`src/rtl/mem_wb_pipe_reg.sv`:
```
// MEM->WB pipeline register with valid/ready handshake, synchronous flush,
// optional skid entry (registered in_ready), write-back value select and a
// forwarding tap for the hazard unit.
module mem_wb_pipe_reg #(
    parameter int DATA_W     = 32,
    parameter int REG_ADDR_W = 4,
    parameter int SKID       = 1
) (
    input  logic                  clk,
    input  logic                  rst,
    input  logic                  flush,
    input  logic                  in_valid,
    output logic                  in_ready,
    input  logic                  in_wb_en,
    input  logic                  in_mem_r_en,
    input  logic [DATA_W-1:0]     in_alu_res,
    input  logic [DATA_W-1:0]     in_mem_out,
    input  logic [REG_ADDR_W-1:0] in_dest,
    output logic                  out_valid,
    input  logic                  out_ready,
    output logic                  out_wb_en,
    output logic                  out_mem_r_en,
    output logic [DATA_W-1:0]     out_alu_res,
    output logic [DATA_W-1:0]     out_mem_out,
    output logic [REG_ADDR_W-1:0] out_dest,
    output logic [DATA_W-1:0]     out_wb_value,
    output logic                  fwd_valid,
    output logic [REG_ADDR_W-1:0] fwd_dest
);

    // Payload layout: {wb_en, mem_r_en, alu_res, mem_out, dest}
    localparam int PW = 2 + 2 * DATA_W + REG_ADDR_W;

    logic          main_valid_q, main_valid_d;
    logic          skid_valid_q, skid_valid_d;
    logic [PW-1:0] main_data_q,  main_data_d;
    logic [PW-1:0] skid_data_q,  skid_data_d;
    logic [PW-1:0] in_data_s;
    logic          accept_s;
    logic          consume_s;

    assign in_data_s = {in_wb_en, in_mem_r_en, in_alu_res, in_mem_out, in_dest};

    // Ready: with a skid entry it depends only on flops; without, it passes out_ready through.
    always_comb begin
        in_ready = 1'b0;
        if (rst) begin
            in_ready = 1'b0;
        end else if (SKID != 0) begin
            in_ready = !skid_valid_q;
        end else begin
            in_ready = !main_valid_q || out_ready;
        end
    end

    assign accept_s  = in_valid && in_ready;
    assign consume_s = main_valid_q && out_ready;

    // Next-state: flush beats everything; skid drains into main before any new beat lands.
    always_comb begin
        main_valid_d = main_valid_q;
        skid_valid_d = skid_valid_q;
        main_data_d  = main_data_q;
        skid_data_d  = skid_data_q;
        if (flush) begin
            // Valid bits drop; data flops keep their last contents.
            main_valid_d = 1'b0;
            skid_valid_d = 1'b0;
        end else if ((SKID != 0) && skid_valid_q && consume_s) begin
            // in_ready is low here, so no accept can collide with the drain.
            main_data_d  = skid_data_q;
            skid_valid_d = 1'b0;
        end else if (accept_s && (!main_valid_q || consume_s)) begin
            main_data_d  = in_data_s;
            main_valid_d = 1'b1;
        end else if (accept_s) begin
            // Main full and stalled: the extra beat parks in the skid entry.
            skid_data_d  = in_data_s;
            skid_valid_d = 1'b1;
        end else if (consume_s) begin
            main_valid_d = 1'b0;
        end else begin
            main_valid_d = main_valid_q;
        end
    end

    // State registers with synchronous reset clearing valids and all data.
    always_ff @(posedge clk) begin
        if (rst) begin
            main_valid_q <= 1'b0;
            skid_valid_q <= 1'b0;
            main_data_q  <= '0;
            skid_data_q  <= '0;
        end else begin
            main_valid_q <= main_valid_d;
            skid_valid_q <= skid_valid_d;
            main_data_q  <= main_data_d;
            skid_data_q  <= skid_data_d;
        end
    end

    assign out_valid    = main_valid_q;
    assign out_wb_en    = main_data_q[PW-1];
    assign out_mem_r_en = main_data_q[PW-2];
    assign out_alu_res  = main_data_q[REG_ADDR_W+DATA_W +: DATA_W];
    assign out_mem_out  = main_data_q[REG_ADDR_W +: DATA_W];
    assign out_dest     = main_data_q[REG_ADDR_W-1:0];

    // Write-back value select: loads return memory data, everything else the ALU result.
    always_comb begin
        out_wb_value = '0;
        if (out_mem_r_en) begin
            out_wb_value = out_mem_out;
        end else begin
            out_wb_value = out_alu_res;
        end
    end

    assign fwd_valid = out_valid && out_wb_en;
    assign fwd_dest  = out_dest;

endmodule
```
`config.mk`:
```
export PLATFORM = asap7
export DESIGN_NAME = mem_wb_pipe_reg
export DESIGN_NICKNAME = d
export VERILOG_FILES = /design/src/rtl/mem_wb_pipe_reg.sv
export SDC_FILE = /design/constraint.sdc
export NUM_CORES = 1
export LEC_CHECK = 0
export BUFFER_PORTS_ARGS = -buffer_cell BUFx3_ASAP7_75t_R
export CAP_MARGIN = 25
export CORE_MARGIN = 1
export CORE_UTILIZATION = 44
export CORNER = TC
export DETAILED_ROUTE_END_ITERATION = 16
export MAX_ROUTING_LAYER = M5
export PLACE_DENSITY = 0.69
export SYNTH_ARGS = -nofsm -noshare
export SYNTH_HDL_FRONTEND = slang
export SYNTH_SLANG_ARGS = --single-unit
```
`constraint.sdc`:
```
# times in ps, capacitances in fF
create_clock -name clk -period 760 [get_ports clk]
set_input_delay 152 -clock clk [delete_from_list [all_inputs] [get_ports clk]]
set_output_delay 152 -clock clk [all_outputs]
set_load 2 [all_outputs]
```
# Word-level counts from Yosys, hierarchy flattened
# Cells that the tools add are included.
[word_totals]
out_inout_bits = 109
in_bits = 75
wordCells = 31
register_bits = 142
[classes]
n_reduce_logical = 16
n_bitwise = 3
mux = 7
eq_ne = 1
[ops]
columns = ["op", "n"]
rows = [
  ["$mux W70", 2],
  ["$mux W32", 1],
  ["$logic_and A1 B1 Y1", 5],
  ["$mux W1", 4],
  ["$reduce_and A2 Y1", 2],
  ["$reduce_and A4 Y1", 1],
  ["$reduce_bool A2 Y1", 2],
  ["$not A1 Y1", 3],
  ["$reduce_and A3 Y1", 1],
  ["$reduce_or A3 Y1", 1],
  ["$logic_not A1 Y1", 2],
  ["$ne A2 B1 Y1 const B", 1],
  ["$reduce_or A2 Y1", 1],
  ["$logic_or A1 B1 Y1", 1],
]

# Longest topological paths before layout
# Gate-level depths: netlist of run 1.
[depth]
ltp_word = 6
depth_mapped = 8
mapped_depth_nobuf = 4

# Worst setup path after synthesis of run 1
# No wires, ideal clock.
[synth_timing]
kind = "input to output"
start = "input rst"
end = "output in_ready"
setup_slack_ps = 299.5
stages = 5
t_arrival_ps = 308.5
required_ps = 608.0
path_buffers = 3
cell_sequence = "BUFx2 > BUFx2 > INVx1 > BUFx2 > AND2x2"
[synth_between]
elab_chain_len = 1
[synth_lines]
columns = ["element", "line_no", "source"]
rows = [
  ["start, declared", "10", "input logic rst,"],
  ["$mux W1", "47", "if (rst) begin"],
  ["end, declared", "13", "output logic in_ready,"],
]
# Every way passes these cells.

# Worst setup path in the final report of run 1
# Same ends and word-level chain as after synthesis.

==> results of run 1 <==
synthesized netlist by cell type:
cell type	number	area [µm²]
NAND2x1	103	9.010
AND4x1	70	7.144
DFFHQNx1	142	41.41
BUFx12f	4	1.050
AND2x2	2	0.1750
OR3x1	1	0.08748
OA31x2	70	15.31
OA211x2	70	8.165
AO21x1	71	6.211
BUFx6f	1	0.1458
NAND2x2	1	0.1458
INVx1	146	6.386
OA21x2	35	3.572
BUFx3	14	1.225
BUFx2	94	6.853
OR5x1	1	0.1166
AOI211x1	71	12.42
NOR2x1	71	6.211
NOR3x1	1	0.1604
OR4x1	1	0.1021
critical path, stage by stage:
cell	delay [ps]
BUFx5	48
INVx2	21
BUFx3	72
AND2x2	42
BUFx3	19
stage by stage:
step	power (W)	cells	utilization, %	instance area (µm²)
floorplan	0.0002959	969	-	125.9
global placement	0.0003232	1175	48.77	137.6
detailed placement	0.0003232	1175	48.77	137.6
CTS	0.0005400	1207	50.66	142.9
global route	0.0005508	1209	50.97	143.7
finish	0.0005400	1209	50.97	143.7
cell type report:
class | count | area, µm²
clock buffers | 26 | 4.811
fillers | 1429 | 138.3
well taps | 124 | 3.616
inverters | 146 | 6.430
clock inverters | 6 | 0.4957
flip-flops and latches | 142 | 41.42
repair buffers | 197 | 18.14
multi-input cells | 568 | 68.83
state kept, by name, summed over array words and instances, names as in the netlist:
| name | count |
|---|---|
| out_valid | 1 |
| skid_valid_q | 1 |
| skid_data_q | 70 |
| main_data_q | 70 |
power groups by stage:
stage	registers (W)	clock network (W)	logic [W]
2_1_floorplan	0.000241	0	0.0000551
3_3_place_gp	0.000243	0	0.0000798
3_5_place_dp	0.000243	0	0.0000799
4_1_cts	0.000236	0.000223	0.0000803
5_1_grt	0.000236	0.000230	0.0000846
6_report	0.000236	0.000223	0.0000811
path summary, 6_finish.rpt:
path	end	slack, ps	depth (start not counted)	startpoint
hold reg to reg	skid_data_q[8]$_SDFFE_PP0P_	83	2	skid_data_q[8]$_SDFFE_PP0P_
setup / recovery	in_ready	214	5	rst
hold / removal	skid_data_q[8]$_SDFFE_PP0P_	83	2	skid_data_q[8]$_SDFFE_PP0P_
setup reg to reg	main_data_q[68]$_SDFFE_PP0P_	355	4	skid_valid_q$_SDFFE_PP0P_
cell families (layout without fill, tap and decap cells):
family	count (synthesis)	after routing
AND/OR/NAND/NOR	251	251
flip-flops	142	142
AO/OA/AOI/OAI	317	317
buffers and inverters	259	375
metal layers:
layer | vias to the layer above | global-route usage [%]
M7 | - | -
M6 | 0 | -
M5 | 0 | 2.998
M4 | 99 | 3.953
M3 | 620 | 18.92
M2 | 5098 | 26.81
M1 | 3540 | -
==> results.json, run 1 <==
{
  "dr.max_layer_used": "M5",
  "worstSkewPairLatency_ps": 85,
  "layout_commonest_cell": "BUFx3",
  "grt_usage_pct": 13.93,
  "end_kind": "output pin",
  "synthAdderAreaFrac_pct": 0,
  "synth_compound_area_share_pct": 36.28,
  "arrival_ps": 394,
  "die_x_um": 18.92,
  "die_h_um": 18.92,
  "setup_viol": 0,
  "grt_pass1_wl_mm": 4.799,
  "start_util_pct": 44.64,
  "cellPowerDensity_nw_per_um2": 3757,
  "synth-simple-area-share_pct": 18.39,
  "htreeDepth": 4,
  "switching_share_pct": 26.57,
  "clkTransAtPathRegs_ps": 16,
  "wl_per_cell_um": 2.656,
  "syn_inst": 969,
  "wl_mm": 3.211,
  "post_cts_resized": 0,
  "drtIter0Drc": 171,
  "synth.distinct_cells": 20,
  "portBuffers": 183,
  "cp.required_ps": 608,
  "dr.pass1.iters": 4,
  "via_per_inst": 7.739,
  "io_pins": 184,
  "p_int_w": 0.0003964,
  "grt.overflow.total": 0,
  "core-area_um2": 282.0,
  "vias": 9357,
  "syn_nets": 1044,
  "power_frac_seq_pct": 43.8,
  "gp_congestion": 0.6243,
  "yosysSeqAreaShare_pct": 32.89,
  "combPwrFrac_pct": 15.0,
  "preCtsSetupSlack_ps": 211.9,
  "layout_min_cycle_time_ps": 545.6,
  "finClkSkew_ps": 5.093,
  "tightest_slew_ps": 248.4,
  "cts_root_buf": "BUFx4",
  "area_growth_pct": 14.17,
  "clockBufferDepth": 2,
  "grt_pass1_vias": 8415,
  "drive_gt1_share_pct": 37.88,
  "post-route-period-util_pct": 71.79,
  "cts_tree": "done",
  "cts.sinks": 142,
  "hold_buffers": 0,
  "num_rows": 62,
  "clockPowerShare_pct": 41.2,
  "cts_buffers": 17,
  "die_area_um2": 357.8,
  "hold_class": "flop to flop",
  "nets": 1147,
  "drv_cap": 0,
  "synth_comb_area_leader": "compound AO/OA/AOI/OAI gates",
  "synth-xor-area-share_pct": 0,
  "dpl.hpwl_mm": 2.130,
  "leakagePower_nw": 136.7,
  "grt_max_degree": 87,
  "startpoint_type": "input port",
  "power_switching_w": 0.0001435,
  "tns_ps": 0,
  "syn_avg_cell_area_um2": 0.1299,
  "ys_warn_count": 1,
  "whs_ps": 82.67,
  "ys_seq_elements": 142,
  "dr_wl_m3_mm": 1.408,
  "worstSetupPathType": "input port to output pin",
  "route.detailed.drc": 0,
  "postCtsSetupBuffers": 0,
  "hold_viol_final": 0,
  "setup_ws_ps": 214.4,
  "ant_nets": 0,
  "m4WireLength_um": 348,
  "fmax_mhz": 1833,
  "syn_area_um2": 125.9,
  "diodes": 0,
  "maxSlewHeadroom_pct": 22.37,
  "slew_viol_final": 0,
  "ir_drop_mv": 1.432,
  "layout_common_cells": "BUFx3, INVx1, DFFHQNx1",
  "cp_max_fo": 71,
  "wl_m2_mm": 1.345,
  "rsz0062_at_grt": "no",
  "status": "finished clean"
}
No activity file was read; power rests on OpenSTA's default activity.
==> inputs of run 2 (changes only) <==
--- a/config.mk
+++ b/config.mk
@@ -5,6 +5,7 @@
 export SDC_FILE = /design/constraint.sdc
 export NUM_CORES = 1
 export LEC_CHECK = 0
+export ABC_AREA = 1
 export BUFFER_PORTS_ARGS = -buffer_cell BUFx3_ASAP7_75t_R
 export CAP_MARGIN = 25
 export CORE_MARGIN = 1
@@ -12,7 +13,7 @@
 export CORNER = TC
 export DETAILED_ROUTE_END_ITERATION = 16
 export MAX_ROUTING_LAYER = M5
-export PLACE_DENSITY = 0.69
+export PLACE_DENSITY = 0.7
 export SYNTH_ARGS = -nofsm -noshare
 export SYNTH_HDL_FRONTEND = slang
 export SYNTH_SLANG_ARGS = --single-unit
==> constraint.sdc (replaced) <==
# times in ps, capacitances in fF
create_clock -name clk -period 490 [get_ports clk]
set_input_delay 98 -clock clk [delete_from_list [all_inputs] [get_ports clk]]
set_output_delay 98 -clock clk [all_outputs]
set_load 2 [all_outputs]
==> results.json, run 2 <==
{
  "cellPowerDensity_nw_per_um2": 5522,
  "slew_viol_final": 1,
  "syn_inst": 1093,
  "combPwrFrac_pct": 17.6,
  "tns_ps": 0,
  "crit_start": "main_data_q[68]$_SDFFE_PP0P_",
  "finClkSkew_ps": 6.439,
  "drv_cap": 0,
  "leakagePower_nw": 154.9,
  "dpl.hpwl_mm": 2.443,
  "route.detailed.drc": 0,
  "synthArstFlopShare_pct": 0,
  "grt_pass1_wl_mm": 5.186,
  "clkTransAtPathRegs_ps": 18,
  "clockBufferDepth": 2,
  "p_int_w": 0.0006746,
  "postCtsSetupBuffers": 0,
  "drtIter0Drc": 198,
  "yosysMostFrequentCell": "INVx1",
  "syn_avg_cell_area_um2": 0.1398,
  "power_w": 0.0009406,
  "yosysTopAreaCellShare_pct": 27.10,
  "switching_share_pct": 28.27,
  "synthFlopType": "DFFHQNx1",
  "cts_tree": "done",
  "reg2reg_depth": 7,
  "synth.distinct_cells": 24,
  "via_per_inst": 6.978,
  "grt.overflow.total": 0,
  "worstSkewPairLatency_ps": 87,
  "ys_seq_elements": 142,
  "htreeDepth": 4,
  "synth_top_area_cell": "DFFHQNx1",
  "netlist_top_cells_count": "INVx1, OAI21x1, NOR2x2, DFFHQNx1, NAND3x1",
  "gp_congestion": 0.6124,
  "wl_m2_mm": 1.360,
  "dr.pass1.iters": 3,
  "dr_wl_m3_mm": 1.628,
  "start_util_pct": 44.79,
  "drive_gt1_share_pct": 35.86,
  "clockPowerShare_pct": 43.7,
  "cts.sinks": 142,
  "tightest_slew_ps": 320.2,
  "post_cts_resized": 0,
  "r2r_slack_ps": 134,
  "cts_root_buf": "BUFx4",
  "grt_pass1_vias": 8924,
  "rr_endpoint": "main_data_q[39]$_SDFFE_PP0P_",
  "area_growth_pct": 11.50,
  "num_rows": 68,
  "hold_buffers": 0,
  "maxSlewHeadroom_pct": -0.06413,
  "syn_area_um2": 152.8,
  "wl_mm": 3.398,
  "ys_warn_count": 1,
  "biggestRegsByFlops": "main_data_q (70), skid_data_q (70)",
  "die_x_um": 20.63,
  "setup.worst_path.end": "out_wb_value[25]",
  "ant_nets": 0,
  "portBuffers": 183,
  "ys_top_cells_by_area": "DFFHQNx1, OAI21x1, NOR2x2, NAND3x2, NAND3x1",
  "status": "finished, violations left",
  "m4WireLength_um": 324,
  "grt_max_degree": 72,
  "final_util_pct": 49.94,
  "diodes": 0,
  "cts_buffers": 17,
  "reg2reg_from": "skid_valid_q$_SDFFE_PP0P_",
  "cp.required_ps": 392,
  "setup_viol": 0,
  "cp_max_fo": 29,
  "layout_min_cycle_time_ps": 447.4,
  "io_pins": 184,
  "die_area_um2": 425.7,
  "vias": 9588,
  "end_kind": "output pin",
  "core-area_um2": 341.1,
  "grt_usage_pct": 12.78,
  "wl_per_cell_um": 2.473,
  "ir_drop_mv": 2.554,
  "fmax_mhz": 2235,
  "arrival_ps": 349,
  "power_switching_w": 0.0002659,
  "hold_class": "input port to flop",
  "hold_viol_final": 0,
  "nets": 1300,
  "rsz0062_at_grt": "no",
  "worstSetupPathType": "flop to output pin",
  "die_h_um": 20.63,
  "startpoint_type": "flop",
  "yosysSeqAreaShare_pct": 27.10,
  "power_frac_seq_pct": 38.8,
  "violations": "max-slew violations",
  "layout_common_cells": "INVx1, OAI21x1, BUFx3",
  "layout_commonest_cell": "INVx1",
  "post-route-period-util_pct": 91.30,
  "syn_nets": 1168
}
[run 2: changes by cell type after synthesis, sizes merged, moves of 72 or more]
cell   change
NAND2    -102
INV       +72
NOR2     +107
OAI21    +211
NAND3    +142
[run 2: final cells by class]
class	count	area, µm²
fillers	1655	170.7
multi-input cells	639	89.71
flip-flops and latches	142	41.42
repair buffers	207	18.92
inverters	218	9.871
clock buffers	25	5.803
well taps	136	3.966
clock inverters	7	0.6415
[run 2: logic make-up after synthesis]
group | Yosys count | synth area share, %
AOI/OAI and AO/OA | 315 | 23.43
buffers and inverters | 312 | 14.17
DFF | 142 | 27.10
and+or+nand+nor | 324 | 35.29
[run 2: worst min-delay path by stage]
stage	endpoint	cells after the start	start	slack, ps
after floorplan	skid_data_q[0]$_SDFFE_PP0P_	3	skid_data_q[0]$_SDFFE_PP0P_	65
after global placement	skid_data_q[35]$_SDFFE_PP0P_	3	skid_data_q[35]$_SDFFE_PP0P_	66
after detailed placement	skid_data_q[9]$_SDFFE_PP0P_	3	skid_data_q[9]$_SDFFE_PP0P_	66
after CTS	skid_data_q[65]$_SDFFE_PP0P_	3	in_alu_res[29]	35
after global routing	skid_data_q[65]$_SDFFE_PP0P_	3	in_alu_res[29]	32
final	skid_data_q[10]$_SDFFE_PP0P_	3	in_mem_out[6]	37
[run 2: critical path, stage by stage, from the launching register on]
cell and delay (ps):
DFFHQNx2 115, BUFx3 62, NOR2x1 23, AO21x1 25, BUFx3 20
[run 2: per-layer routing]
layer | GRT usage [%] | up-vias | part of all wire [%]
M1 | - | 3651 | -
M5 | 2.024 | 0 | 2.5
M2 | 23.72 | 5320 | 40
M7 | - | - | 0
M4 | 3.259 | 108 | 9.5
M3 | 18.92 | 509 | 48
M6 | - | 0 | 0
[run 2: stage by stage]
stage	setup slack, ps	cell area [µm²]	hold WS, ps	std cells
global placement	139.5	163.9	65.81	1342
finish	42.62	170.3	36.81	1374
detailed placement	138.8	163.9	66.45	1342
floorplan	219.0	152.8	64.90	1093
CTS	45.12	170.3	35.22	1374
global route	25.07	170.3	31.91	1374
[run 2: power groups by stage]
stage               logic [W]  registers (W)  clock network [W]
finish               0.000165       0.000365           0.000411
global route         0.000172       0.000364           0.000423
CTS                  0.000166       0.000365           0.000412
detailed placement   0.000166       0.000376                  0
global placement     0.000165       0.000376                  0
floorplan            0.000121       0.000372                  0
==> inputs of run 3 (changes only) <==
--- a/config.mk
+++ b/config.mk
@@ -9,11 +9,11 @@
 export BUFFER_PORTS_ARGS = -buffer_cell BUFx3_ASAP7_75t_R
 export CAP_MARGIN = 25
 export CORE_MARGIN = 1
-export CORE_UTILIZATION = 44
+export CORE_UTILIZATION = 30
 export CORNER = TC
 export DETAILED_ROUTE_END_ITERATION = 16
 export MAX_ROUTING_LAYER = M5
-export PLACE_DENSITY = 0.7
+export PLACE_DENSITY = 0.47
 export SYNTH_ARGS = -nofsm -noshare
 export SYNTH_HDL_FRONTEND = slang
 export SYNTH_SLANG_ARGS = --single-unit
==> results.json, run 3 (synthesized netlist as in run 2, its figures left out) <==
{
  "status": "finished clean",
  "cts_tree": "done",
  "layout_commonest_cell": "INVx1",
  "cpMaxStageDelayCell": "DFFHQNx2",
  "cp_slowest_stage_delay_ps": 113,
  "crit_path_frequent_cell": "BUFx3",
  "reg2reg_from": "out_valid$_SDFFE_PP0P_",
  "startpoint_type": "flop",
  "cts_root_buf": "BUFx8",
  "grt.overflow.total": 0,
  "ant_nets": 0,
  "tns_ps": 0,
  "hold_class": "input port to flop",
  "grt_max_degree": 72,
  "die_area_um2": 603.5,
  "hold_viol_final": 0,
  "vias": 9566,
  "drtIter0Drc": 128,
  "cts_buffers": 17,
  "route.detailed.drc": 0,
  "fmax_mhz": 2322,
  "via_per_inst": 6.809,
  "biggestRegsByFlops": "main_data_q (70), skid_data_q (70)",
  "ir_drop_mv": 2.022,
  "worstSkewPairLatency_ps": 81,
  "clkTransAtPathRegs_ps": 13,
  "hold_buffers": 0,
  "grt_pass1_vias": 9006,
  "cp.required_ps": 392,
  "io_pins": 184,
  "post-route-period-util_pct": 87.90,
  "end_kind": "output pin",
  "die_x_um": 24.57,
  "worstHoldStart": "in_alu_res[26]",
  "cp_max_fo": 27,
  "reg2reg_depth": 6,
  "slew_viol_final": 0,
  "area_growth_pct": 13.22,
  "rsz0062_at_grt": "no",
  "wl_mm": 3.983,
  "clockBufferDepth": 2,
  "arrival_ps": 333,
  "holdPathStages": 3,
  "post_cts_resized": 0,
  "dr.pass1.iters": 6,
  "start_util_pct": 30.27,
  "drive_gt1_share_pct": 35.92,
  "gp_congestion": 0.5885,
  "layout_min_cycle_time_ps": 430.7,
  "setup_viol": 0,
  "die_h_um": 24.57,
  "drv_cap": 0,
  "multi_input_area_um2": 89.71,
  "leakagePower_nw": 158.4,
  "dpl.hpwl_mm": 2.913,
  "maxSlewHeadroom_pct": 7.495,
  "cellPowerDensity_nw_per_um2": 5931,
  "worstSetupPathType": "flop to output pin",
  "finClkSkew_ps": 6.400,
  "diodes": 0,
  "preCtsSetupSlack_ps": 106.7,
  "wl_per_cell_um": 2.835,
  "htreeDepth": 4,
  "grt_pass1_wl_mm": 5.875,
  "grt_usage_pct": 10.74,
  "postCtsSetupBuffers": 0,
  "fill_cells": 2426,
  "core-area_um2": 504.6,
  "cts.sinks": 142,
  "num_rows": 83,
  "setup_ws_ps": 59.29,
  "crit_start": "main_data_q[68]$_SDFFE_PP0P_",
  "seqCellArea_um2": 41.42,
  "path_cells": "BUFx3, NOR2x1, AO21x1, BUFx3",
  "layout_common_cells": "INVx1, OAI21x1, BUFx3",
  "portBuffers": 183,
  "nets": 1301,
  "tightest_slew_ps": 296.0
}
-- run 3: cell types whose count changed in the layout (fill, tap and decap cells not counted), moves of 2 or more --
cell and delta:
BUFx6f +4, BUFx3 -3, INVx5 -3, INVx3 +2, BUFx16f +16, BUFx10 -14
BUFx24 -2, BUFx4f +2
-- run 3: report_power, final --
group / internal, W / switching, W / total [W]
combinational: 0.0000585 / 0.000108 / 0.000167
sequential: 0.000359 / 0.00000738 / 0.000366
clock: 0.000326 / 0.000166 / 0.000493
-- run 3: metal layers --
layer  share of wire, %  global-route usage (%)  wire [µm]
M2                   44                   19.97       1771
M3                   45                   15.00       1802
M4                  7.3                   3.160        289
M5                  3.0                   2.374        120
M6                    0                       -          0
M7                    0                       -          0
-- run 3: path summary, 6_finish.rpt --
path | endpoint | slack [ps]
max | out_wb_value[6] | 59
min | skid_data_q[62]$_SDFFE_PP0P_ | 43
max reg2reg | main_data_q[14]$_SDFFE_PP0P_ | 142
min reg2reg | skid_data_q[69]$_SDFFE_PP0P_ | 66
-- run 3: worst max-delay path: cells and delay by family, from the launching register on --
kind                   cells  cell delay, ps
AOI/OAI and AO/OA          1              26
and+or+nand+nor            1              20
buffers and inverters      2              78
DFF                        1             113
-- run 3: area by class of cell --
type / instances / share of cell area [%]
clock buffers: 27 / 4.341
clock inverters: 5 / 0.2107
inverters: 218 / 5.707
multi-input cells: 639 / 51.87
flip-flops and latches: 142 / 23.95
well taps: 166 / 2.799
repair buffers: 208 / 11.13
-- run 3: through the flow --
stage               cell area (µm²)  util [%]  instances  hold WS, ps  total power, W
floorplan                     152.8         -       1093        64.90       0.0004936
global placement              165.1     32.71       1373        65.75       0.0005446
detailed placement            165.1     32.71       1373        66.45       0.0005447
CTS                           173.0     34.28       1405        34.74        0.001037
global route                  173.0     34.28       1405        36.42        0.001054
finish                        173.0     34.28       1405        42.52        0.001026
